[src/rtl/lrelu_beats_sequencer_if.sv]
// Beat-sequencer bundle between the LReLU config path and the engine's
// D-register / BRAM write-select and address logic.
interface lrelu_beats_sequencer_if #(
    parameter int MEMBERS  = 8,
    parameter int LANES    = 4,
    parameter int KH_MAX   = 11,
    parameter int KW_MAX   = 11,
    parameter int BITS_KH2 = $clog2(KH_MAX / 2 + 1),
    parameter int BITS_KW2 = $clog2(KW_MAX / 2 + 1)
);
    localparam int KM_MAX = (KH_MAX > KW_MAX) ? KH_MAX : KW_MAX;
    localparam int CLR_I_MAX = KM_MAX / 2;
    localparam int BITS_CLR_I =
        (CLR_I_MAX > 0) ? $clog2(CLR_I_MAX + 1) : 1;
    localparam int BITS_MTB = (KH_MAX > 1) ? $clog2(KH_MAX) : 1;
    localparam int A_MAX = KW_MAX / 2 + 1;
    localparam int B_MAX = (KW_MAX * MEMBERS + LANES - 1) / LANES;
    localparam int W_ADDR_MAX = (A_MAX > B_MAX) ? A_MAX : B_MAX;
    localparam int BITS_W_ADDR =
        (W_ADDR_MAX > 1) ? $clog2(W_ADDR_MAX) : 1;

    logic                   en;
    logic                   restart;
    logic [BITS_KH2-1:0]    kh2;
    logic [BITS_KW2-1:0]    kw2;
    logic                   skip_a;
    logic [1:0]             w_sel;
    logic [BITS_CLR_I-1:0]  clr_i;
    logic [BITS_MTB-1:0]    mtb;
    logic [BITS_W_ADDR-1:0] w_addr;
    logic                   first;
    logic                   full;

    modport master (
        output en, restart, kh2, kw2, skip_a,
        input  w_sel, clr_i, mtb, w_addr, first, full
    );

    modport slave (
        input  en, restart, kh2, kw2, skip_a,
        output w_sel, clr_i, mtb, w_addr, first, full
    );
endinterface

[src/rtl/lrelu_beats_sequencer.sv]
// LReLU parameter-block beat sequencer: D beat, BRAM_A beats, then nested
// BRAM_B beats over (clr_i, mtb, w_addr), with latched block configuration.
module lrelu_beats_sequencer #(
    parameter int MEMBERS  = 8,
    parameter int LANES    = 4,
    parameter int KH_MAX   = 11,
    parameter int KW_MAX   = 11,
    parameter int BITS_KH2 = $clog2(KH_MAX / 2 + 1),
    parameter int BITS_KW2 = $clog2(KW_MAX / 2 + 1)
) (
    input logic clk,
    input logic rstn,
    lrelu_beats_sequencer_if.slave bus
);
    localparam int KM_MAX = (KH_MAX > KW_MAX) ? KH_MAX : KW_MAX;
    localparam int CLR_I_MAX = KM_MAX / 2;
    localparam int BITS_CLR_I =
        (CLR_I_MAX > 0) ? $clog2(CLR_I_MAX + 1) : 1;
    localparam int BITS_MTB = (KH_MAX > 1) ? $clog2(KH_MAX) : 1;
    localparam int A_MAX = KW_MAX / 2 + 1;
    localparam int B_MAX = (KW_MAX * MEMBERS + LANES - 1) / LANES;
    localparam int W_ADDR_MAX = (A_MAX > B_MAX) ? A_MAX : B_MAX;
    localparam int BITS_W_ADDR =
        (W_ADDR_MAX > 1) ? $clog2(W_ADDR_MAX) : 1;
    localparam int KW2_LIM = KW_MAX / 2;
    localparam int LUT_N = 2 ** BITS_KW2;

    typedef enum logic [1:0] {
        REG_D  = 2'd1,
        BRAM_A = 2'd2,
        BRAM_B = 2'd3
    } state_t;

    state_t                 state, state_n;
    logic [BITS_CLR_I-1:0]  clr_q, clr_n;
    logic [BITS_MTB-1:0]    mtb_q, mtb_n;
    logic [BITS_W_ADDR-1:0] addr_q, addr_n;
    logic [BITS_KH2-1:0]    kh2_q, kh2_n;
    logic [BITS_KW2-1:0]    kw2_q, kw2_n;
    logic                   skip_q, skip_n;

    logic [BITS_W_ADDR-1:0] b_lut [LUT_N];
    logic [BITS_KW2-1:0]    c_eff;
    logic [BITS_W_ADDR-1:0] b_last;
    logic [BITS_MTB-1:0]    mtb_last;
    logic [BITS_CLR_I-1:0]  clr_last;
    logic                   a_wrap;
    logic                   b_wrap;
    logic                   m_wrap;
    logic                   c_done;
    logic                   full;

    // Last BRAM_B address per effective clr index, clamped past KW_MAX/2.
    for (genvar k = 0; k < LUT_N; k++) begin : g_lut
        localparam int KC = (k < KW2_LIM) ? k : KW2_LIM;
        localparam int LAST = ((2 * KC + 1) * MEMBERS + LANES - 1) / LANES - 1;
        assign b_lut[k] = BITS_W_ADDR'(LAST);
    end

    always_comb begin
        if (int'(clr_q) < int'(kw2_q)) begin
            c_eff = BITS_KW2'(clr_q);
        end else begin
            c_eff = kw2_q;
        end
    end

    assign b_last = b_lut[c_eff];

    assign mtb_last = BITS_MTB'(
        (int'(clr_q) < int'(kh2_q)) ? 2 * int'(clr_q) : 2 * int'(kh2_q));

    assign clr_last = BITS_CLR_I'(
        (int'(kh2_q) > int'(kw2_q)) ? int'(kh2_q) : int'(kw2_q));

    assign a_wrap = (addr_q == BITS_W_ADDR'(kw2_q));
    assign b_wrap = (addr_q == b_last);
    assign m_wrap = (mtb_q == mtb_last);
    assign c_done = (clr_q == clr_last);
    assign full   = (state == BRAM_B) && b_wrap && m_wrap && c_done;

    always_comb begin
        state_n = state;
        clr_n   = clr_q;
        mtb_n   = mtb_q;
        addr_n  = addr_q;
        kh2_n   = kh2_q;
        kw2_n   = kw2_q;
        skip_n  = skip_q;
        if (bus.restart) begin
            state_n = REG_D;
            clr_n   = '0;
            mtb_n   = '0;
            addr_n  = '0;
        end else if (bus.en) begin
            unique case (state)
                REG_D: begin
                    kh2_n   = bus.kh2;
                    kw2_n   = bus.kw2;
                    skip_n  = bus.skip_a;
                    state_n = bus.skip_a ? BRAM_B : BRAM_A;
                    clr_n   = '0;
                    mtb_n   = '0;
                    addr_n  = '0;
                end
                BRAM_A: begin
                    if (a_wrap) begin
                        state_n = BRAM_B;
                        addr_n  = '0;
                    end else begin
                        addr_n = addr_q + BITS_W_ADDR'(1);
                    end
                end
                BRAM_B: begin
                    if (full) begin
                        state_n = REG_D;
                        clr_n   = '0;
                        mtb_n   = '0;
                        addr_n  = '0;
                    end else if (b_wrap) begin
                        addr_n = '0;
                        if (m_wrap) begin
                            mtb_n = '0;
                            clr_n = clr_q + BITS_CLR_I'(1);
                        end else begin
                            mtb_n = mtb_q + BITS_MTB'(1);
                        end
                    end else begin
                        addr_n = addr_q + BITS_W_ADDR'(1);
                    end
                end
                default: begin
                    state_n = REG_D;
                    clr_n   = '0;
                    mtb_n   = '0;
                    addr_n  = '0;
                end
            endcase
        end
    end

    always_ff @(posedge clk or negedge rstn) begin
        if (!rstn) begin
            state  <= REG_D;
            clr_q  <= '0;
            mtb_q  <= '0;
            addr_q <= '0;
            kh2_q  <= '0;
            kw2_q  <= '0;
            skip_q <= 1'b0;
        end else begin
            state  <= state_n;
            clr_q  <= clr_n;
            mtb_q  <= mtb_n;
            addr_q <= addr_n;
            kh2_q  <= kh2_n;
            kw2_q  <= kw2_n;
            skip_q <= skip_n;
        end
    end

    assign bus.w_sel  = state;
    assign bus.clr_i  = clr_q;
    assign bus.mtb    = mtb_q;
    assign bus.w_addr = addr_q;
    assign bus.first  = (state == REG_D);
    assign bus.full   = full;
endmodule
[src/flat_wrapper.sv]
// flat-port wrapper written by rule: the top's interface ports become plain ports
module lrelu_beats_sequencer_flat 
#(
    parameter int MEMBERS  = 8,
    parameter int LANES    = 4,
    parameter int KH_MAX   = 11,
    parameter int KW_MAX   = 11,
    parameter int BITS_KH2 = $clog2(KH_MAX / 2 + 1),
    parameter int BITS_KW2 = $clog2(KW_MAX / 2 + 1)
)
  (clk, rstn, bus_en, bus_restart, bus_kh2, bus_kw2, bus_skip_a, bus_w_sel, bus_clr_i, bus_mtb, bus_w_addr, bus_first, bus_full);
  lrelu_beats_sequencer_if #(.MEMBERS(MEMBERS), .LANES(LANES), .KH_MAX(KH_MAX), .KW_MAX(KW_MAX), .BITS_KH2(BITS_KH2), .BITS_KW2(BITS_KW2)) bus_i ();
  input logic clk;
  input logic rstn;
  input wire logic [$bits(bus_i.en)-1:0] bus_en;
  input wire logic [$bits(bus_i.restart)-1:0] bus_restart;
  input wire logic [$bits(bus_i.kh2)-1:0] bus_kh2;
  input wire logic [$bits(bus_i.kw2)-1:0] bus_kw2;
  input wire logic [$bits(bus_i.skip_a)-1:0] bus_skip_a;
  output wire logic [$bits(bus_i.w_sel)-1:0] bus_w_sel;
  output wire logic [$bits(bus_i.clr_i)-1:0] bus_clr_i;
  output wire logic [$bits(bus_i.mtb)-1:0] bus_mtb;
  output wire logic [$bits(bus_i.w_addr)-1:0] bus_w_addr;
  output wire logic [$bits(bus_i.first)-1:0] bus_first;
  output wire logic [$bits(bus_i.full)-1:0] bus_full;
  assign bus_i.en = bus_en;
  assign bus_i.restart = bus_restart;
  assign bus_i.kh2 = bus_kh2;
  assign bus_i.kw2 = bus_kw2;
  assign bus_i.skip_a = bus_skip_a;
  assign bus_w_sel = bus_i.w_sel;
  assign bus_clr_i = bus_i.clr_i;
  assign bus_mtb = bus_i.mtb;
  assign bus_w_addr = bus_i.w_addr;
  assign bus_first = bus_i.first;
  assign bus_full = bus_i.full;
  lrelu_beats_sequencer #(.MEMBERS(MEMBERS), .LANES(LANES), .KH_MAX(KH_MAX), .KW_MAX(KW_MAX), .BITS_KH2(BITS_KH2), .BITS_KW2(BITS_KW2)) u_core (.clk(clk), .rstn(rstn), .bus(bus_i));
endmodule
[config.mk]
export PLATFORM = ihp-sg13g2
export DESIGN_NAME = lrelu_beats_sequencer_flat
export DESIGN_NICKNAME = d
export VERILOG_FILES = /design/src/rtl/lrelu_beats_sequencer_if.sv /design/src/rtl/lrelu_beats_sequencer.sv /design/src/flat_wrapper.sv
export SDC_FILE = /design/constraint.sdc
export NUM_CORES = 1
export LEC_CHECK = 0
export ABC_AREA = 1
export BUFFER_PORTS_ARGS = -buffer_cell sg13g2_buf_4
export CAP_MARGIN = 20
export CORE_MARGIN = 24
export CORE_UTILIZATION = 35
export DETAILED_ROUTE_END_ITERATION = 10
export GPL_TIMING_DRIVEN = 0
export MAX_ROUTING_LAYER = Metal4
export SLEW_MARGIN = 20
export SYNTH_ARGS = -nofsm -noshare
export SYNTH_HDL_FRONTEND = slang
export SYNTH_SLANG_ARGS = --single-unit
[constraint.sdc]
create_clock -name clk -period 1.9 [get_ports clk]
set_clock_uncertainty 0.2 [all_clocks]
set_input_delay 0.19 -clock clk [delete_from_list [all_inputs] [get_ports clk]]
set_output_delay 0.19 -clock clk [all_outputs]
set_load 0.02 [all_outputs]
==> results of run 1 <==
-- layout make-up --
class | instances | area share [%]
Sequential cell | 20 | 29.29
Inverter | 27 | 4.577
Clock buffer | 5 | 2.154
Timing Repair Buffer | 41 | 17.45
Multi-Input combinational cell | 168 | 44.91
Buffer | 3 | 1.616
-- synth_stat cells (all sizes together) --
library cell	n	area share [%]
inv	27	5.7
a21oi	17	6.1
nand3	22	7.4
nor2b	3	1.1
nand2b	4	1.3
nand3b	1	0.47
a22oi	2	0.80
nor3	10	3.4
xor2	2	1.1
a21o	1	0.47
dfrbpq	20	36
nor2	24	6.7
o21ai	16	5.4
buf	4	2.6
nand2	56	16
nand4	2	0.81
xnor2	8	4.3
-- metal layers --
metal / vias to the layer above / GRT usage, % / share of wire (%)
Metal4: 0 / 0 / 0.78
Metal3: 10 / 6.888 / 44
Metal1: 819 / - / -
Metal5: - / - / 0
Metal2: 640 / 10.23 / 55
-- sequential cells by signal, summed over array words and instances (netlist names) --
| register | flops |
|---|---|
| u_core.bus.w_addr | 5 |
| u_core.bus.mtb | 4 |
| u_core.kh2_q | 3 |
| u_core.bus.w_sel | 2 |
| u_core.kw2_q | 3 |
| u_core.bus.clr_i | 3 |
-- cells by family (layout without fill, tap and decap cells) --
kind of cell	after synthesis	in the layout	synth area share, %
compound gates	36	36	12.76
xor+xnor	10	10	5.373
buf+inv	31	76	8.261
simple gates	122	122	37.34
flops	20	20	36.27
-- worst max-delay path: cells and delay by family (launching register included) --
family	cells	cell delay (ns)
buffers and inverters	2	0.20
flip-flops	1	0.21
AND/OR/NAND/NOR	9	0.66
XOR/XNOR	1	0.09
-- per-stage QoR --
stage / instance area [um^2] / util (%) / power, mW / std cells
4_1_cts: 3295 / 45.11 / 1.505 / 262
3_5_place_dp: 3123 / 42.75 / 1.308 / 251
5_1_grt: 3369 / 46.13 / 1.636 / 264
2_1_floorplan: 2702 / - / 1.131 / 219
3_3_place_gp: 3079 / 42.15 / 1.291 / 245
6_report: 3369 / 46.13 / 1.533 / 264
-- path summary, 6_finish.rpt --
path,start,to,slack [ns],depth (start not counted)
setup / recovery,u_core.bus.clr_i[2]$_DFFE_PN0P_,bus_full,0.15,12
hold / removal,bus_restart,u_core.bus.w_addr[1]$_DFFE_PN0P_,0.02,4
setup reg to reg,u_core.bus.clr_i[2]$_DFFE_PN0P_,u_core.bus.clr_i[1]$_DFFE_PN0P_,0.17,16
hold reg to reg,u_core.bus.w_sel[0]$_DFFE_PN1P_,u_core.bus.w_sel[0]$_DFFE_PN1P_,0.13,2
max in group asynchronous,rstn,u_core.bus.clr_i[0]$_DFFE_PN0P_,1.02,3
min in group asynchronous,rstn,u_core.kw2_q[2]$_DFFE_PN0P_,0.19,2
-- report_power, final --
part           switching [mW]  internal (mW)  total, mW
combinational           0.321          0.247      0.568
clock                  0.0895         0.0966      0.186
sequential             0.0805          0.697      0.778
-- what timing repair did --
| action | CTS | global route |
|---|---|---|
| hold endpoints to repair | 6 | 0 |
| hold buffers | 6 | 0 |
| setup buffers | 0 | 3 |
| setup endpoints to repair | 4 | 8 |
| resized for setup | 1 | 12 |
| pin swaps | 0 | 8 |
==> flow_summary.ini, run 1 <==
[power_and_ir_drop]
ir_drop_uv = 9391
power_density_mw_per_mm2 = 454.9
leakagePower_nw = 265.3

[floorplanning]
initial_core_util_pct = 36.98
fp-row-count = 22
coreArea_mm2 = 0.007305
dieArea_mm2 = 0.01846
die_w_um = 135.9
die_h_um = 135.9
ios = 27
nWellTaps = 0

[sta]
slew_violations = 0
worst_slack_ns = 0.1489
period_share_pct = 92.16
hold_viol_final = 0
max_slew_margin_pct = 91.22
setup_tns_ns = 0
grt_setup_unrepaired = no
worst_pin_slew_ns = 0.2202
holdWs_ns = 0.02210
drv_fanout = 0
setup_viol = 0
max_freq_ghz = 0.5711
timing.final.crit_period_ns = 1.751

[detailed_routing]
wire_per_inst_um = 19.93
wl_metal2_um = 2886
vias = 1469
drc = 0
wirelength_um = 5261
drt-initial-drc-count = 84
antenna_left = 0
dr_wl_metal4_um = 41
first_pass_iters = 4
dr_wl_metal3_um = 2333
viasPerCell = 5.564

[clocking]
clock_sinks = 20
htree_num_levels = 2
path_clk_slew_ns = 0.04
worstSkewPairLatency_ns = 0.19
clock_path_buffers = 2
cts_made_buffers = 5
cts_root_buf = buf_4
cts_tree = built

[layout]
final_common_cell = nand2_1
regArea_um2 = 987.0
fillers = 458
multiInputGateArea_mm2 = 0.001513
mostFrequentLayoutCells = nand2_1, buf_4, inv_1
diodes = 0
layout-drive-gt1-share_pct = 21.59
syn_to_final_growth_pct = 24.71
nets = 277

[critical_path]
criticalPathCategory = flop to primary output
cp_cell_sequence = buf_8 -> xnor2_1 -> nand3_1 -> nand2_2 -> nand2_2 -> nand2_2 -> nand2_2 -> nand2_2 -> nor2b_2 -> nand2_2 -> nor2_2 -> buf_8
worstSetupStartpointType = flop
crit_path_frequent_cell = nand2_2
worstPathArrival_ns = 1.36
crit_fanout = 8
cp_data_required_time_ns = 1.51
cpPeakStageDelay_ns = 0.21
critPathSlowestCell = dfrbpq_1
endpoint_kind = primary output

[global_routing]
overflow = 0
antenna_found_initial = 0
grt_max_degree = 9
grtUsageTotal_pct = 5.813
grt_pass1_vias = 1453
grt_first_pass_wirelength_um = 8553

[place]
dpl.hpwl_um = 4258
gp_congestion = 0.5470
pre_cts_slack_ns = 0.005377
io_buffers = 26

[synthesis]
syn_area_per_cell_um2 = 12.34
synthesis.area_mm2 = 0.002702
yosys_warnings = 1
yosysUniqueCellTypes = 25
ys_seq_elements = 20
synthCells = 219
syn_nets = 230
synth_seq_area_share_pct = 36.27

[run]
maxCapViolCount = 0

[worst_hold_path]
min_path_type = input pin to flop

[outcome]
outcome = completed
No activity file was read; power rests on OpenSTA's default activity.
==> inputs of run 2 (changes only) <==
==> constraint.sdc (replaced) <==
create_clock -name clk -period 1.9 [get_ports clk]
set_clock_uncertainty 0.2 [all_clocks]
set_input_delay 0.475 -clock clk [delete_from_list [all_inputs] [get_ports clk]]
set_output_delay 0.475 -clock clk [all_outputs]
set_load 0.02 [all_outputs]
==> run 2 against run 1 <==
Against the previous run: via count is 12% higher; utilization is 3.0 points higher; clock power hardly changed; largest power group unchanged; first-iteration DRC count increased by 36%; die area did not move; total power up 6.6%; the run now ends with negative setup slack unresolved; highest routed layer unchanged.
==> flow_summary.ini, run 2 (synthesis results as in run 1) <==
[sta]
slew_violations = 0
max_slew_margin_pct = 91.25
grt_setup_unrepaired = yes
timing.final.crit_period_ns = 2.105
worst_pin_slew_ns = 0.2194
holdWs_ns = 0.1251
hold_viol_final = 0
setup_viol = 3
worst_slack_ns = -0.2054
drv_fanout = 0
period_share_pct = 110.8
max_freq_ghz = 0.4750

[critical_path]
cp_cell_sequence = buf_16 -> o21ai_1 -> nand2_2 -> nand3_1 -> nand3_1 -> buf_1 -> a21oi_2 -> nand3_1 -> nor2_2 -> buf_8
critPathSlowestCell = dfrbpq_2
crit_path_frequent_cell = nand3_1
cpPeakStageDelay_ns = 0.21
r2r_slack_ns = -0.15
cp_data_required_time_ns = 1.22
crit_fanout = 7
worstPathArrival_ns = 1.43
criticalPathCategory = flop to primary output
reg2reg_from = u_core.bus.clr_i[0]$_DFFE_PN0P_
reg2reg_depth = 21
worstSetupStartpointType = flop
r2r-end = u_core.bus.w_sel[0]$_DFFE_PN1P_
endpoint_kind = primary output

[layout]
mostFrequentLayoutCells = buf_1, nand2_1, buf_4
layout-drive-gt1-share_pct = 24.23
syn_to_final_growth_pct = 32.84
fin_area_mm2 = 0.003589
final_common_cell = buf_1
diodes = 0
fin_util_pct = 49.13
nets = 306
fillers = 456
largest_reg_flops = 5

[global_routing]
grt_first_pass_wirelength_um = 9057
antenna_found_initial = 0
grt_pass1_vias = 1500
grt_max_degree = 9
grtUsageTotal_pct = 6.184
overflow = 0

[detailed_routing]
first_pass_iters = 4
wirelength_um = 6030
drt-initial-drc-count = 114
vias = 1641
antenna_left = 0
wire_per_inst_um = 20.58
viasPerCell = 5.601
drc = 0
dr_wl_metal4_um = 216
wl_metal2_um = 3327
dr_wl_metal3_um = 2486

[power_and_ir_drop]
power_density_mw_per_mm2 = 455.0
p_sw_share_pct = 32.95
clkPwrFrac_pct = 11.3
leakagePower_nw = 251.9
power_frac_comb_pct = 41.1
p_int_mw = 1.095
ir_drop_uv = 10580
seqPwrFrac_pct = 47.5
p_sw_mw = 0.5381

[floorplanning]
dieArea_mm2 = 0.01846
die_w_um = 135.9
nWellTaps = 0
ios = 27
coreArea_mm2 = 0.007305
die_h_um = 135.9
fp-row-count = 22
initial_core_util_pct = 36.98

[place]
post_dp_cell_area_mm2 = 0.003123
dpl.hpwl_um = 4258
io_buffers = 26
pre_cts_slack_ns = -0.1352
gp_congestion = 0.5470

[clocking]
worstSkewPairLatency_ns = 0.19
clock_path_buffers = 2
clock_sinks = 20
path_clk_slew_ns = 0.04
cts_root_buf = buf_4
htree_num_levels = 2
cts_tree = built
cts_made_buffers = 5

[outcome]
outcome = finished with violations
violations = negative setup slack

[worst_hold_path]
hp-start = u_core.bus.w_sel[0]$_DFFE_PN1P_
min_path_cells = 2
min_to = u_core.bus.w_sel[0]$_DFFE_PN1P_
min_path_type = flop to flop

[run]
maxCapViolCount = 0
run 2: changes by cell type in the layout (fill, tap and decap cells not counted), moves of 2 or more:
cell,change
nand2_2,+7
buf_1,+34
dlygate4sd3_1,-6
nand2_1,-7
dfrbpq_2,+2
dfrbpq_1,-2
run 2: worst max-delay path by stage:
stage	from	endpoint	slack, ns
2_1_floorplan	u_core.bus.clr_i[1]$_DFFE_PN0P_	bus_full	0.13
3_3_place_gp	u_core.bus.clr_i[1]$_DFFE_PN0P_	bus_full	-0.004
3_5_place_dp	u_core.bus.clr_i[0]$_DFFE_PN0P_	bus_full	-0.14
4_1_cts	u_core.bus.clr_i[2]$_DFFE_PN0P_	bus_full	-0.12
5_1_grt	u_core.bus.clr_i[0]$_DFFE_PN0P_	bus_full	-0.30
6_report	u_core.bus.clr_i[0]$_DFFE_PN0P_	bus_full	-0.21
run 2: worst max-delay path: cells and delay by family, from the launching register on:
family	cells	cell delay, ns
AO/OA/AOI/OAI	2	0.22
buffers and inverters	3	0.30
flip-flops	1	0.21
AND/OR/NAND/NOR	5	0.51
run 2: repair_timing:
action | in CTS | in global routing
gates resized for setup | 25 | 4
pin swaps | 9 | 9
hold buffers | 0 | 0
setup buffers | 24 | 18
setup endpoints to repair | 4 | 10
hold endpoints to repair | 0 | 0
run 2: final cells by class:
class	instances	area (um^2)	share of cell area, %
Inverter	27	156.0	4.348
Multi-Input combinational cell	168	1555	43.33
Buffer	3	54.43	1.517
Sequential cell	20	990.7	27.60
Timing Repair Buffer	70	760.2	21.18
Clock buffer	5	72.58	2.022
run 2: power groups by stage:
stage                     Combinational (mW)  Sequential (mW)  Clock, mW
final                                  0.672            0.776      0.185
after global routing                   0.736            0.787      0.212
after detailed placement               0.536            0.772          0
after floorplan                        0.364            0.767          0
after CTS                              0.616            0.781      0.192
after global placement                 0.520            0.771          0
run 2: metal layers:
layer	vias to the layer above	part of all wire [%]	track usage, %
Metal1	878	-	-
Metal2	725	55	11.50
Metal3	38	41	6.849
Metal4	0	3.6	0
Metal5	-	0	-
run 2: per-stage QoR:
stage / cells / power, mW / setup TNS, ns
after floorplan: 219 / 1.131 / 0
final: 293 / 1.633 / -0.4953
after detailed placement: 251 / 1.308 / -0.1352
after global placement: 245 / 1.291 / -0.003970
after global routing: 293 / 1.736 / -0.8572
after CTS: 279 / 1.590 / -0.2460
==> inputs of run 3 (changes only) <==
--- a/config.mk
+++ b/config.mk
@@ -10,8 +10,10 @@
 export CAP_MARGIN = 20
 export CORE_MARGIN = 24
 export CORE_UTILIZATION = 35
+export CTS_BUF_LIST = sg13g2_buf_8
 export DETAILED_ROUTE_END_ITERATION = 10
 export GPL_TIMING_DRIVEN = 0
+export HOLD_SLACK_MARGIN = 0.15
 export MAX_ROUTING_LAYER = Metal4
 export SLEW_MARGIN = 20
 export SYNTH_ARGS = -nofsm -noshare
==> run 3 against run 2 <==
Against the previous run: critical endpoint unchanged; die area is the same; the flow still finishes with violations (negative setup slack); fmax up 7.1%; flip-flop and latch count stayed put; highest routed layer unchanged; critical path type unchanged; largest power group unchanged.
==> flow_summary.ini, run 3 (synthesis results as in run 1) <==
[layout]
largest_reg_flops = 5
layout-drive-gt1-share_pct = 25.95
fin_util_pct = 49.70
fillers = 458
layout.cells.non_filler = 289
nets = 302
mostFrequentLayoutCells = nand2_1, buf_1, buf_4
diodes = 0
syn_to_final_growth_pct = 34.39

[critical_path]
endpoint_kind = primary output
crit_fanout = 6
reg2reg_from = u_core.bus.clr_i[1]$_DFFE_PN0P_
worstPathArrival_ns = 1.29
cp_data_required_time_ns = 1.22
worstSetupStartpointType = flop
crit_start = u_core.bus.clr_i[1]$_DFFE_PN0P_
criticalPathCategory = flop to primary output

[detailed_routing]
wire_per_inst_um = 19.62
viasPerCell = 5.429
vias = 1569
antenna_left = 0
first_pass_iters = 4
drt-initial-drc-count = 70
drc = 0
wirelength_um = 5670

[sta]
period_share_pct = 103.5
worst_slack_ns = -0.06592
max_freq_ghz = 0.5087
grt_setup_unrepaired = yes
worst_pin_slew_ns = 0.2184
drv_fanout = 0
max_slew_margin_pct = 91.29
setup_viol = 1
timing.final.crit_period_ns = 1.966
hold_viol_final = 0
setup_tns_ns = -0.06592
slew_violations = 0

[power_and_ir_drop]
ir_drop_uv = 5921
power_mw = 1.778
power_density_mw_per_mm2 = 489.8
leakagePower_nw = 250.0

[floorplanning]
nWellTaps = 0
dieArea_mm2 = 0.01846
initial_core_util_pct = 36.98
fp-row-count = 22
coreArea_mm2 = 0.007305
die_h_um = 135.9
die_w_um = 135.9
ios = 27

[run]
maxCapViolCount = 0

[clocking]
cts_tree = built
htree_num_levels = 2
path_clk_slew_ns = 0.03
clock_sinks = 20
clock_path_buffers = 2
cts_made_buffers = 5
worstSkewPairLatency_ns = 0.14
cts_root_buf = buf_8

[outcome]
violations = negative setup slack
outcome = finished with violations

[place]
dp.cells = 251
gp_congestion = 0.5470
io_buffers = 26
dpl.hpwl_um = 4258
pre_cts_slack_ns = -0.1352

[global_routing]
grt_first_pass_wirelength_um = 8985
antenna_found_initial = 0
grtUsageTotal_pct = 6.076
grt_pass1_vias = 1542
overflow = 0
grt_max_degree = 9

[worst_hold_path]
min_path_type = flop to flop
hp-start = u_core.kh2_q[0]$_DFFE_PN0P_
## run 3: cell types whose count changed in the layout (fill, tap and decap cells not counted), sizes merged
cell	previous run	this run
buf	78	72
dlygate4sd3	0	2
## run 3: critical path, cell delays in order (launching register included)
cell and delay [ns]:
dfrbpq_2 0.19, buf_8 0.08, inv_4 0.04, nand2_1 0.03
o21ai_1 0.08, nand2_2 0.07, nand2_2 0.07, nand2_2 0.04
nand2_2 0.05, xnor2_1 0.11, inv_1 0.06, nand3_1 0.10
nor2_2 0.12, buf_8 0.10
## run 3: timing repair
| item | CTS | global route |
|---|---|---|
| pin swaps | 10 | 11 |
| resized for setup | 24 | 10 |
| endpoints found under the setup margin | 4 | 10 |
| endpoints found under the hold margin | 2 | 0 |
| cloned | 0 | 0 |
| setup buffers | 23 | 13 |
| hold buffers | 2 | 0 |
## run 3: path summary, 6_finish.rpt
check / slack (ns) / endpoint / cells after the start
min in group asynchronous: 0.53 / u_core.kw2_q[2]$_DFFE_PN0P_ / 2
worst max-delay path: -0.07 / bus_full / 13
max in group asynchronous: 0.68 / u_core.bus.clr_i[0]$_DFFE_PN0P_ / 3
worst min register to register: 0.15 / u_core.kh2_q[0]$_DFFE_PN0P_ / 2
worst max register to register: 0.02 / u_core.bus.w_sel[0]$_DFFE_PN1P_ / 21
worst min-delay path: 0.15 / u_core.kh2_q[0]$_DFFE_PN0P_ / 2
## run 3: layout make-up
class | instances | area [um^2] | share of cell area [%]
plain buffers | 2 | 30.84 | 0.8496
clock buffers | 5 | 117.9 | 3.248
inverters | 27 | 161.5 | 4.448
multi-input cells | 168 | 1571 | 43.28
flip-flops and latches | 20 | 990.7 | 27.29
repair buffers | 67 | 758.4 | 20.89
## run 3: metrics by stage
| step | hold WS, ns | instance area (um^2) |
|---|---|---|
| floorplan | 0.08733 | 2702 |
| global placement | 0.1119 | 3079 |
| detailed placement | 0.1187 | 3123 |
| CTS | 0.1550 | 3540 |
| global route | 0.1639 | 3631 |
| finish | 0.1482 | 3631 |
## run 3: per-layer routing
| metal | GRT usage, % | wire length (um) | vias up |
|---|---|---|---|
| Metal1 | - | - | 870 |
| Metal2 | 11.07 | 3171 | 661 |
| Metal3 | 6.908 | 2378 | 38 |
| Metal4 | 0 | 120 | 0 |
| Metal5 | - | 0 | - |
## run 3: power by group
group / switching (mW) / internal (mW)
combinational: 0.372 / 0.325
sequential: 0.0836 / 0.702
clock: 0.102 / 0.193
total: 0.558 / 1.22
